**src/rtl/fetch_inst_queue.sv**
```systemverilog
// Circular instruction queue between fetch and decode/dispatch; flushes on branch mispredict.
// Optional same-cycle enq->deq bypass when empty: define FETCH_Q_BYPASS_EN.
module fetch_inst_queue #(
  parameter  int DEPTH = 16,
  localparam int PTR_W = $clog2(DEPTH) + 1
) (
  input  logic             clk,
  input  logic             rst,
  input  logic             branch_mispredict,
  input  logic             enq_valid,
  input  logic [31:0]      enq_inst,
  input  logic [31:0]      enq_pc,
  input  logic [31:0]      enq_pc_next,
  input  logic [63:0]      enq_order,
  input  logic             enq_br_pred,
  output logic             is_fetch_q_full,
  input  logic             deq_ready,
  output logic             deq_valid,
  output logic [31:0]      deq_inst,
  output logic [31:0]      deq_pc,
  output logic [31:0]      deq_pc_next,
  output logic [63:0]      deq_order,
  output logic             deq_br_pred,
  output logic [PTR_W-1:0] q_count
);

  localparam int IDX_W   = PTR_W - 1;
  localparam int ENTRY_W = 32 + 32 + 32 + 64 + 1;

  logic [PTR_W-1:0]   wptr_q, wptr_d, rptr_q, rptr_d;
  logic [IDX_W-1:0]   widx, ridx;
  logic [ENTRY_W-1:0] mem_q [DEPTH];
  logic [ENTRY_W-1:0] enq_entry, head_entry;
  logic               empty, full, bypass, enq_fire, deq_fire;

  assign widx = wptr_q[IDX_W-1:0];
  assign ridx = rptr_q[IDX_W-1:0];

  assign empty = (wptr_q == rptr_q);
  assign full  = (widx == ridx) && (wptr_q[PTR_W-1] != rptr_q[PTR_W-1]);

  assign is_fetch_q_full = full;
  assign q_count         = wptr_q - rptr_q;

  assign enq_entry  = {enq_inst, enq_pc, enq_pc_next, enq_order, enq_br_pred};
  assign head_entry = mem_q[ridx];

`ifdef FETCH_Q_BYPASS_EN
  assign bypass = empty && enq_valid && !branch_mispredict;
`else
  assign bypass = 1'b0;
`endif

  assign deq_valid = !branch_mispredict && (!empty || bypass);
  assign {deq_inst, deq_pc, deq_pc_next, deq_order, deq_br_pred} =
    bypass ? enq_entry : head_entry;

  // A bypassed entry consumed in the same cycle never touches storage.
  assign enq_fire = enq_valid && !full && !branch_mispredict && !(bypass && deq_ready);
  assign deq_fire = !empty && deq_ready && !branch_mispredict;

  always_comb begin
    wptr_d = wptr_q;
    rptr_d = rptr_q;
    if (branch_mispredict) begin
      wptr_d = '0;
      rptr_d = '0;
    end else begin
      if (enq_fire) wptr_d = wptr_q + PTR_W'(1);
      if (deq_fire) rptr_d = rptr_q + PTR_W'(1);
    end
  end

  always_ff @(posedge clk) begin
    if (rst) begin
      wptr_q <= '0;
      rptr_q <= '0;
    end else begin
      wptr_q <= wptr_d;
      rptr_q <= rptr_d;
    end
  end

  // Storage is intentionally not reset; pointers alone define validity.
  always_ff @(posedge clk) begin
    if (enq_fire) mem_q[widx] <= enq_entry;
  end

endmodule

```
**config.mk**
```make
export PLATFORM = ihp-sg13g2
export DESIGN_NAME = fetch_inst_queue
export DESIGN_NICKNAME = d
export VERILOG_FILES = /design/src/rtl/fetch_inst_queue.sv
export SDC_FILE = /design/constraint.sdc
export NUM_CORES = 2
export LEC_CHECK = 0
export BUFFER_PORTS_ARGS = -buffer_cell sg13g2_buf_2
export CAP_MARGIN = 10
export CORE_MARGIN = 25
export CORE_UTILIZATION = 60
export CTS_BUF_LIST = sg13g2_buf_2 sg13g2_buf_4 sg13g2_buf_8
export DETAILED_ROUTE_END_ITERATION = 16
export GPL_TIMING_DRIVEN = 0
export PLACE_DENSITY = 0.81
export SYNTH_ARGS = -nofsm -noshare
export SYNTH_HDL_FRONTEND = slang
export SYNTH_SLANG_ARGS = --single-unit
```
**constraint.sdc**
```tcl
create_clock -name clk -period 2.6 [get_ports clk]
set_clock_uncertainty 0.1 [all_clocks]
set_input_delay 0.52 -clock clk [delete_from_list [all_inputs] [get_ports clk]]
set_output_delay 0.52 -clock clk [all_outputs]
set_load 0.03 [all_outputs]
```
**ihp-sg13g2_excerpts/config.mk**
```make
# Excerpt of ihp-sg13g2/config.mk
# A value set with ?= is a default, which the design's own settings replace.
export DONT_USE_CELLS += \
sg13g2_lgcp_1 \
sg13g2_sighold \
sg13g2_slgcp_1 \
sg13g2_dfrbp_2
export IO_PLACER_V ?= Metal2
export IO_PLACER_H ?= Metal3
export CORE_MARGIN ?= 17.5
export PLACE_DENSITY ?= 0.65
export MIN_ROUTING_LAYER    ?= Metal2
export MAX_ROUTING_LAYER    ?= Metal5
```
**ihp-sg13g2_excerpts/tech.lef**
```lef
# Excerpt of ihp-sg13g2/lef/sg13g2_tech.lef
LAYER Metal1
  TYPE ROUTING ;
  DIRECTION HORIZONTAL ;
  PITCH 0.42 ;
  WIDTH 0.16 ;
END Metal1
LAYER Metal2
  TYPE ROUTING ;
  DIRECTION VERTICAL ;
  PITCH 0.48 ;
  WIDTH 0.20 ;
END Metal2
LAYER Metal3
  TYPE ROUTING ;
  DIRECTION HORIZONTAL ;
  PITCH 0.42 ;
  WIDTH 0.20 ;
END Metal3
LAYER Metal4
  TYPE ROUTING ;
  DIRECTION VERTICAL ;
  PITCH 0.48 ;
  WIDTH 0.20 ;
END Metal4
LAYER Metal5
  TYPE ROUTING ;
  DIRECTION HORIZONTAL ;
  PITCH 0.42 ;
  WIDTH 0.20 ;
END Metal5
# Excerpt of ihp-sg13g2/lef/sg13g2_stdcell.lef
SITE CoreSite
  CLASS CORE ;
  SIZE 0.48 BY 3.78 ;
END CoreSite
```
**ihp-sg13g2_excerpts/setRC.tcl**
```tcl
# Excerpt of ihp-sg13g2/setRC.tcl
# kohm/um and pF/um, for estimates until the routed wires are extracted.
set_layer_rc -layer Metal2 -resistance 2.53519E-03 -capacitance 1.69121E-04
set_layer_rc -layer Metal3 -resistance 1.54329E-03 -capacitance 1.82832E-04
set_layer_rc -layer Metal4 -resistance 6.31424E-04 -capacitance 1.66454E-04
set_layer_rc -layer Metal5 -resistance 6.84051E-04 -capacitance 8.57431E-05
set_wire_rc -signal -resistance 2.07259E-03 -capacitance 1.73072E-04
set_wire_rc -clock -resistance 2.48603E-03 -capacitance 1.44812E-04
```
**ihp-sg13g2_excerpts/cells.lib**
```liberty
/* Excerpt of the cell library that the flow read, with its values unchanged. It holds, for a
   selection of cell families, the type with the most total area after synthesis. Some cells of the
   worst setup path after synthesis are included. Delay tables are given for some arcs of that path.
   Where several tables fit an arc's edges, the slowest sets its delay; tables that set no delay on
   this path are left out. Further tables are examples, with their first few index points only.
   Other cells, attributes and tables are omitted. */
/* ihp-sg13g2/lib/sg13g2_stdcell_typ_1p20V_25C.lib */
library (sg13g2_stdcell_typ_1p20V_25C) {
  delay_model : table_lookup;
  capacitive_load_unit (1,pf);
  leakage_power_unit : "1pW";
  time_unit : "1ns";
  voltage_unit : "1V";
  nom_temperature : 25;
  nom_voltage : 1.2;
  operating_conditions (sg13g2_stdcell_typ_1p20V_25C) {
    process : 1;
    temperature : 25;
    voltage : 1.2;
  }
  power_lut_template (POWER_7x7ds1) {
    variable_1 : input_transition_time;
    variable_2 : total_output_net_capacitance;
  }
  lu_table_template (TIMING_DELAY_7x7ds1) {
    variable_1 : input_net_transition;
    variable_2 : total_output_net_capacitance;
  }
  power_lut_template (passive_POWER_7x1ds1) {
    variable_1 : input_transition_time;
  }
  cell (sg13g2_a21oi_1) {
    area : 9.072;
    cell_leakage_power : 114.477;
    pin (Y) {
      direction : "output";
      function : "!((A1*A2)+B1)";
    }
    pin (A1) {
      direction : "input";
      capacitance : 0.00301392;
    }
    pin (A2) {
      direction : "input";
      capacitance : 0.00304949;
    }
    pin (B1) {
      direction : "input";
      capacitance : 0.00287829;
    }
  }
  cell (sg13g2_buf_8) {
    area : 23.5872;
    cell_leakage_power : 692.69;
    pin (X) {
      direction : "output";
      function : "A";
    }
    pin (A) {
      direction : "input";
      capacitance : 0.00856578;
    }
  }
  cell (sg13g2_dfrbpq_1) {
    area : 48.9888;
    cell_leakage_power : 510.516;
    pin (Q) {
      direction : "output";
      function : "IQ";
      timing () {
        related_pin : "CLK";
        timing_sense : non_unate;
        timing_type : rising_edge;
        cell_rise (TIMING_DELAY_7x7ds1) {
          index_1 ("0.0186, 0.0966, 0.174, 0.3294, 0.6408, 1.263, 2.5074");
          index_2 ("0.001, 0.0234, 0.039, 0.0648, 0.108, 0.18, 0.3");
          values ( \
            "0.156312, 0.221556, 0.264872, 0.336742, 0.456284, 0.655461, 0.98727", \
            "0.193883, 0.259702, 0.303134, 0.374646, 0.494267, 0.693571, 1.02603", \
            "0.219552, 0.28525, 0.328671, 0.400172, 0.519756, 0.718981, 1.05283", \
            "0.258003, 0.323679, 0.367198, 0.438686, 0.558207, 0.75734, 1.0894", \
            "0.313349, 0.378983, 0.422406, 0.494019, 0.613563, 0.812697, 1.14462", \
            "0.389671, 0.455303, 0.498808, 0.570266, 0.689911, 0.889149, 1.22102", \
            "0.492522, 0.55849, 0.601935, 0.673454, 0.793027, 0.992345, 1.32417" \
          );
        }
      }
    }
    pin (CLK) {
      direction : "input";
      capacitance : 0.00276968;
      internal_power () {
        rise_power (passive_POWER_7x1ds1) {
          index_1 ("0.0186, 0.0966");
          values ( \
            "0.0110468, 0.0106605" \
          );
        }
      }
    }
    pin (D) {
      direction : "input";
      capacitance : 0.00141962;
    }
    pin (RESET_B) {
      direction : "input";
      capacitance : 0.00508666;
    }
    ff (IQ,IQN) {
      clear : "RESET_B'";
      clocked_on : "CLK";
      next_state : "D";
    }
  }
  cell (sg13g2_mux2_1) {
    area : 18.144;
    cell_leakage_power : 246.339;
    pin (X) {
      direction : "output";
      function : "(!S*A0)+(S*A1)";
      internal_power () {
        related_pin : "S";
        rise_power (POWER_7x7ds1) {
          index_1 ("0.0186, 0.0966");
          index_2 ("0.001, 0.0234, 0.039");
          values ( \
            "0.00907677, 0.00945737, 0.00948487", \
            "0.00898543, 0.00934673, 0.00940513" \
          );
        }
      }
    }
    pin (A0) {
      direction : "input";
      capacitance : 0.00278055;
    }
    pin (A1) {
      direction : "input";
      capacitance : 0.00288461;
    }
    pin (S) {
      direction : "input";
      capacitance : 0.00505031;
    }
  }
  cell (sg13g2_mux4_1) {
    area : 38.1024;
    pin (X) {
      direction : "output";
      function : "(A0*(!S0*!S1))+(A1*(S0*!S1))+(A2*(!S0*S1))+(A3*(S0*S1))";
      timing () {
        related_pin : "S0";
        timing_sense : negative_unate;
        timing_type : combinational;
        when : "(A2 * !A3 * S1)";
        cell_fall (TIMING_DELAY_7x7ds1) {
          index_1 ("0.0186, 0.0966, 0.174, 0.3294, 0.6408, 1.263, 2.5074");
          index_2 ("0.001, 0.0234, 0.039, 0.0648, 0.108, 0.18, 0.3");
          values ( \
            "0.194835, 0.275779, 0.316005, 0.376246, 0.473544, 0.633285, 0.898353", \
            "0.234428, 0.315231, 0.355565, 0.416041, 0.513167, 0.672991, 0.938279", \
            "0.259685, 0.3404, 0.380296, 0.440952, 0.538142, 0.697789, 0.963171", \
            "0.296848, 0.377372, 0.417106, 0.477745, 0.574825, 0.734406, 0.999884", \
            "0.352369, 0.433161, 0.472763, 0.533236, 0.630368, 0.789764, 1.05485", \
            "0.432988, 0.514317, 0.554269, 0.61458, 0.711835, 0.871289, 1.13639", \
            "0.545097, 0.628162, 0.66899, 0.729649, 0.827378, 0.987331, 1.25271" \
          );
        }
      }
    }
    pin (A0) {
      direction : "input";
      capacitance : 0.0027824;
    }
    pin (A1) {
      direction : "input";
      capacitance : 0.00275974;
    }
    pin (A2) {
      direction : "input";
      capacitance : 0.00278105;
    }
    pin (A3) {
      direction : "input";
      capacitance : 0.00284281;
    }
    pin (S0) {
      direction : "input";
      capacitance : 0.00824878;
    }
    pin (S1) {
      direction : "input";
      capacitance : 0.00501805;
    }
  }
  cell (sg13g2_o21ai_1) {
    area : 9.072;
    cell_leakage_power : 126.64;
    pin (Y) {
      direction : "output";
      function : "!((A1+A2)*B1)";
    }
    pin (A1) {
      direction : "input";
      capacitance : 0.00337155;
    }
    pin (A2) {
      direction : "input";
      capacitance : 0.0033406;
    }
    pin (B1) {
      direction : "input";
      capacitance : 0.00320963;
    }
  }
}
```
# Use of the excerpt's cells after synthesis
# synth_cells_by_type
cell	count	total_area_um2
dfrbpq_1	2590	126881.0
mux2_1	2657	48208.6
mux4_1	724	27586.1
buf_8	202	4764.6
o21ai_1	91	825.6
a21oi_1	86	780.2
types not in the excerpt (22)	911	10626.9
all cells	7261	219673.0

# Cell delays on the worst setup path before layout
# Ideal clock, no wire load.
# synth_launch
path_kind	flip-flop to output port
launch_clk_at_ns	0.0000
# synth_arcs
cell	arc	edge_in_out	input_transition_ns	load_cap_pF	arc_delay_ns
dfrbpq_1	CLK to Q	rise to rise	0.0000	0.0023	0.1511
buf_1	A to X	rise to rise	0.0221	0.0080	0.0717
buf_2	A to X	rise to rise	0.0427	0.0198	0.0966
buf_2	A to X	rise to rise	0.0523	0.0670	0.1711
buf_2	A to X	rise to rise	0.1449	0.0983	0.2528
mux4_1	S0 to X	rise to fall	0.2085	0.0027	0.2742
mux4_1	A0 to X	fall to fall	0.0404	0.0300	0.2650
# synth_path_end
t_arrival_ns	1.2826
required_ns	1.9800
setup_slack_ns	0.6974

==> flow_summary.yaml <==
status:
  status: "finished, violations left"
  violations: "fanout limit, setup timing"
timing:
  fmax_mhz: 358
  fanout_violations: 1
  slew_headroom_pct: 79.0
  hold_ws_ps: 154
  fin_crit_ps: 2790
  rsz0062_at_grt: "yes"
  period_share_pct: 107
  finalWorstSetupSlack_ps: -194
  finalHoldViolCount: 0
  slew_violations: 0
  setup_viol: 181
  worst_slew_pin_slew_ps: 526
hold_path:
  min_from: "enq_order[56]"
  holdPathEnd: "mem_q[13][57]"
  holdCritPathClass: "primary input to flop"
  min_path_cells: 2
floorplanning:
  num_rows: 159
  die-area_um2: 429000
  core_area_um2: 363000
  nWellTaps: 0
  die-height_um: 655
  fp.dieW_um: 655
  ios: 334
  start_util_pct: 60.5
power_and_ir_drop:
  clock_power_share_pct: 26.6
  seq_power_share_pct: 67.5
  sw_frac_of_total_pct: 16.1
  p_comb_share_pct: 5.9
  p_leak_uw: 8.33
  internal_power_uw: 70000
  power.density_nw_per_um2: 311
  peakVddDrop_v: 0.00662
  p_sw_uw: 13500
synth:
  ys_seq_area_share_pct: 57.8
  ys_ff_latch: 2590
  synth_area_um2: 220000
  synth_cells: 7261
  synth_cell_types: 28
  syn_area_per_cell_um2: 30.3
  ys_warn_count: 1
grt:
  grt_pass1_wl_mm: 730
  antenna_found_initial: 19
  grt_pass1_vias: 76499
  grt_overflow_total: 0
  grt_use_total_pct: 15.5
  grt_max_degree: 17
drt:
  vias_per_cell: 6.54
  wl_metal4_mm: 28.3
  dr.pass1.iters: 5
  routed_wl_mm: 544
  dr.first_iter.drc_count: 4986
  wl_metal3_mm: 244
  wl_per_cell_um: 48.3
  drc: 0
  drt-metal2-wl_mm: 270
  dr_total_vias: 73613
  ant_nets: 0
worst_setup_path:
  cp_common_cell: "buf_2"
  worst-r2r-setup-slack_ps: -50
  end_kind: "output pin"
  timing.rr.start: "rptr_q[0]"
  path_class: "flop to output pin"
  crit_slowest_cell: "o21ai_1"
  ff2ff_path_depth: 15
  startpoint_type: "flop"
  crit_fanout: 8
  worstPathCellList: "buf_8, buf_2, buf_16, mux4_1, a21oi_2, o21ai_1, buf_2"
  reg2reg_to: "mem_q[9][35]"
  slowest_delay_ps: 420
  critPathRequiredTime_ps: 1980
  crit_arrival_ps: 2170
final_layout:
  drive_above_1_share_pct: 13.8
  nets: 11410
  utilization_pct: 73.9
  synthToLayoutAreaGrowth_pct: 22.3
  fin_area_um2: 269000
placement:
  dpl.hpwl_mm: 409
  routabilityCongestion: 0.480
  io_buffers: 171
  place_area_um2: 244000
  post-place-ws_ps: -1900
clock_network:
  clkSlewWorstSetupHoldPaths_ps: 40
  clk_path_buf_depth: 4
  numCtsBuffers: 405
  root_buffer: "buf_8"
  cts_tree: "done"
  insertion_delay_ps: 540
  cts_num_sinks: 2590
  cts_max_level: 6
job:
  drv_cap: 0
[layout make-up]
class / instances / area, um2
flip-flops and latches: 2590 / 127000
fillers: 13028 / 94600
multi-input cells: 3799 / 80100
tie cells: 2590 / 18800
plain buffers: 854 / 16800
repair buffers: 997 / 16100
clock buffers: 417 / 9840
inverters: 7 / 50.8
diodes: 4 / 21.8
clock inverters: 2 / 10.9
[per-layer routing]
layer / up-vias / part of all wire, % / track usage, %
Metal3: 2294 / 45 / 25.8
Metal4: 119 / 5.2 / 1.29
Metal1: 35134 / - / -
Metal5: - / 0.20 / 0.0392
Metal2: 36066 / 50 / 35.8
[cells in the final DEF (no fill, tap or decap)]
master	n
xor2_1	7
mux2_1	2656
dfrbpq_1	2586
buf_2	143
nand2b_1	45
nor2_1	41
buf_8	838
buf_4	153
nand2_1	35
nor2_2	19
and2_1	1
antennanp	4
inv_1	8
o21ai_1	91
a21oi_2	64
dfrbpq_2	4
nor4_2	2
nor3_1	7
a21oi_1	22
buf_1	840
mux2_2	1
nand3b_1	3
nand2_2	10
buf_16	293
xnor2_1	10
dlygate4sd3_1	1
nor2b_1	15
mux4_1	724
or2_1	1
tiehi	2590
nor2b_2	29
inv_8	1
or3_1	4
nand3_1	7
a221oi_1	2
nand4_1	3
[sequential cells by signal, summed over array words and instances, names as in the netlist, named ones only]
register,flops
mem_q,2576
rptr_q,5
wptr_q,5
[cells in the mapped netlist]
cell type / number / share of area (%)
or2_1: 1 / 0.0041
nand3b_1: 3 / 0.017
and2_1: 1 / 0.0041
nand3_1: 7 / 0.029
inv_1: 6 / 0.015
o21ai_1: 91 / 0.38
buf_4: 28 / 0.19
inv_8: 1 / 0.0083
or3_1: 4 / 0.023
mux4_1: 724 / 13
nor2_1: 60 / 0.20
dfrbpq_1: 2590 / 58
nor2b_1: 44 / 0.18
nand2b_1: 45 / 0.19
a221oi_1: 2 / 0.013
xnor2_1: 10 / 0.066
buf_2: 134 / 0.55
xor2_1: 7 / 0.046
a21oi_1: 86 / 0.36
mux2_1: 2657 / 22
nor3_1: 7 / 0.029
nor4_2: 2 / 0.020
buf_8: 202 / 2.2
buf_16: 83 / 1.7
buf_1: 417 / 1.4
nand2_1: 45 / 0.15
nand4_1: 3 / 0.015
tiehi: 1 / 0.0033
[cells by family (layout without fill, tap and decap cells)]
| group | after synthesis | after routing | synth area share [%] |
|---|---|---|---|
| and+or+nand+nor | 222 | 222 | 0.856 |
| xor gates and xnor gates | 17 | 17 | 0.112 |
| buffers and inverters | 871 | 2277 | 6.02 |
| DFF | 2590 | 2590 | 57.8 |
| muxes | 3381 | 3381 | 34.5 |
| other | 1 | 2594 | 0.00330 |
| AOI/OAI and AO/OA | 179 | 179 | 0.744 |
[power by group through the flow]
stage          combinational, uW  sequential (uW)  clock, uW
6_report                    4960            56300      22200
5_1_grt                     5280            56400      23300
4_1_cts                     4540            56300      21800
3_5_place_dp                4350            56900          0
3_3_place_gp                4160            56800          0
2_1_floorplan               3090            56600          0
[what timing repair did]
item,CTS,global route
endpoints found under the setup margin,164,359
endpoints found under the hold margin,0,1
setup buffers,62,154
hold buffers,0,1
gates resized for setup,929,568
pin swaps,45,70
[worst max-delay path: cells and delay by family, from the launching register on]
kind	cells	cell delay, ps
compound gates	2	500
buf+inv	4	670
flops	1	280
mux	1	170
[stage by stage]
step | cells | total power [uW] | setup TNS, ps
2_1_floorplan | 9850 | 59700 | 0
5_1_grt | 11259 | 85000 | -63660
4_1_cts | 11108 | 82700 | -22780
3_3_place_gp | 10021 | 60900 | -38700
6_report | 11260 | 83500 | -4650
3_5_place_dp | 10631 | 61200 | -148380
[worst max-delay path by stage]
stage / start / end
floorplan: flop / deq_order[25]
global placement: flop / deq_pc_next[28]
detailed placement: flop / deq_pc_next[28]
CTS: flop / deq_pc[2]
global route: flop / deq_pc[5]
finish: flop / deq_pc_next[27]
Note: power is estimated with default switching activity, not from simulation.
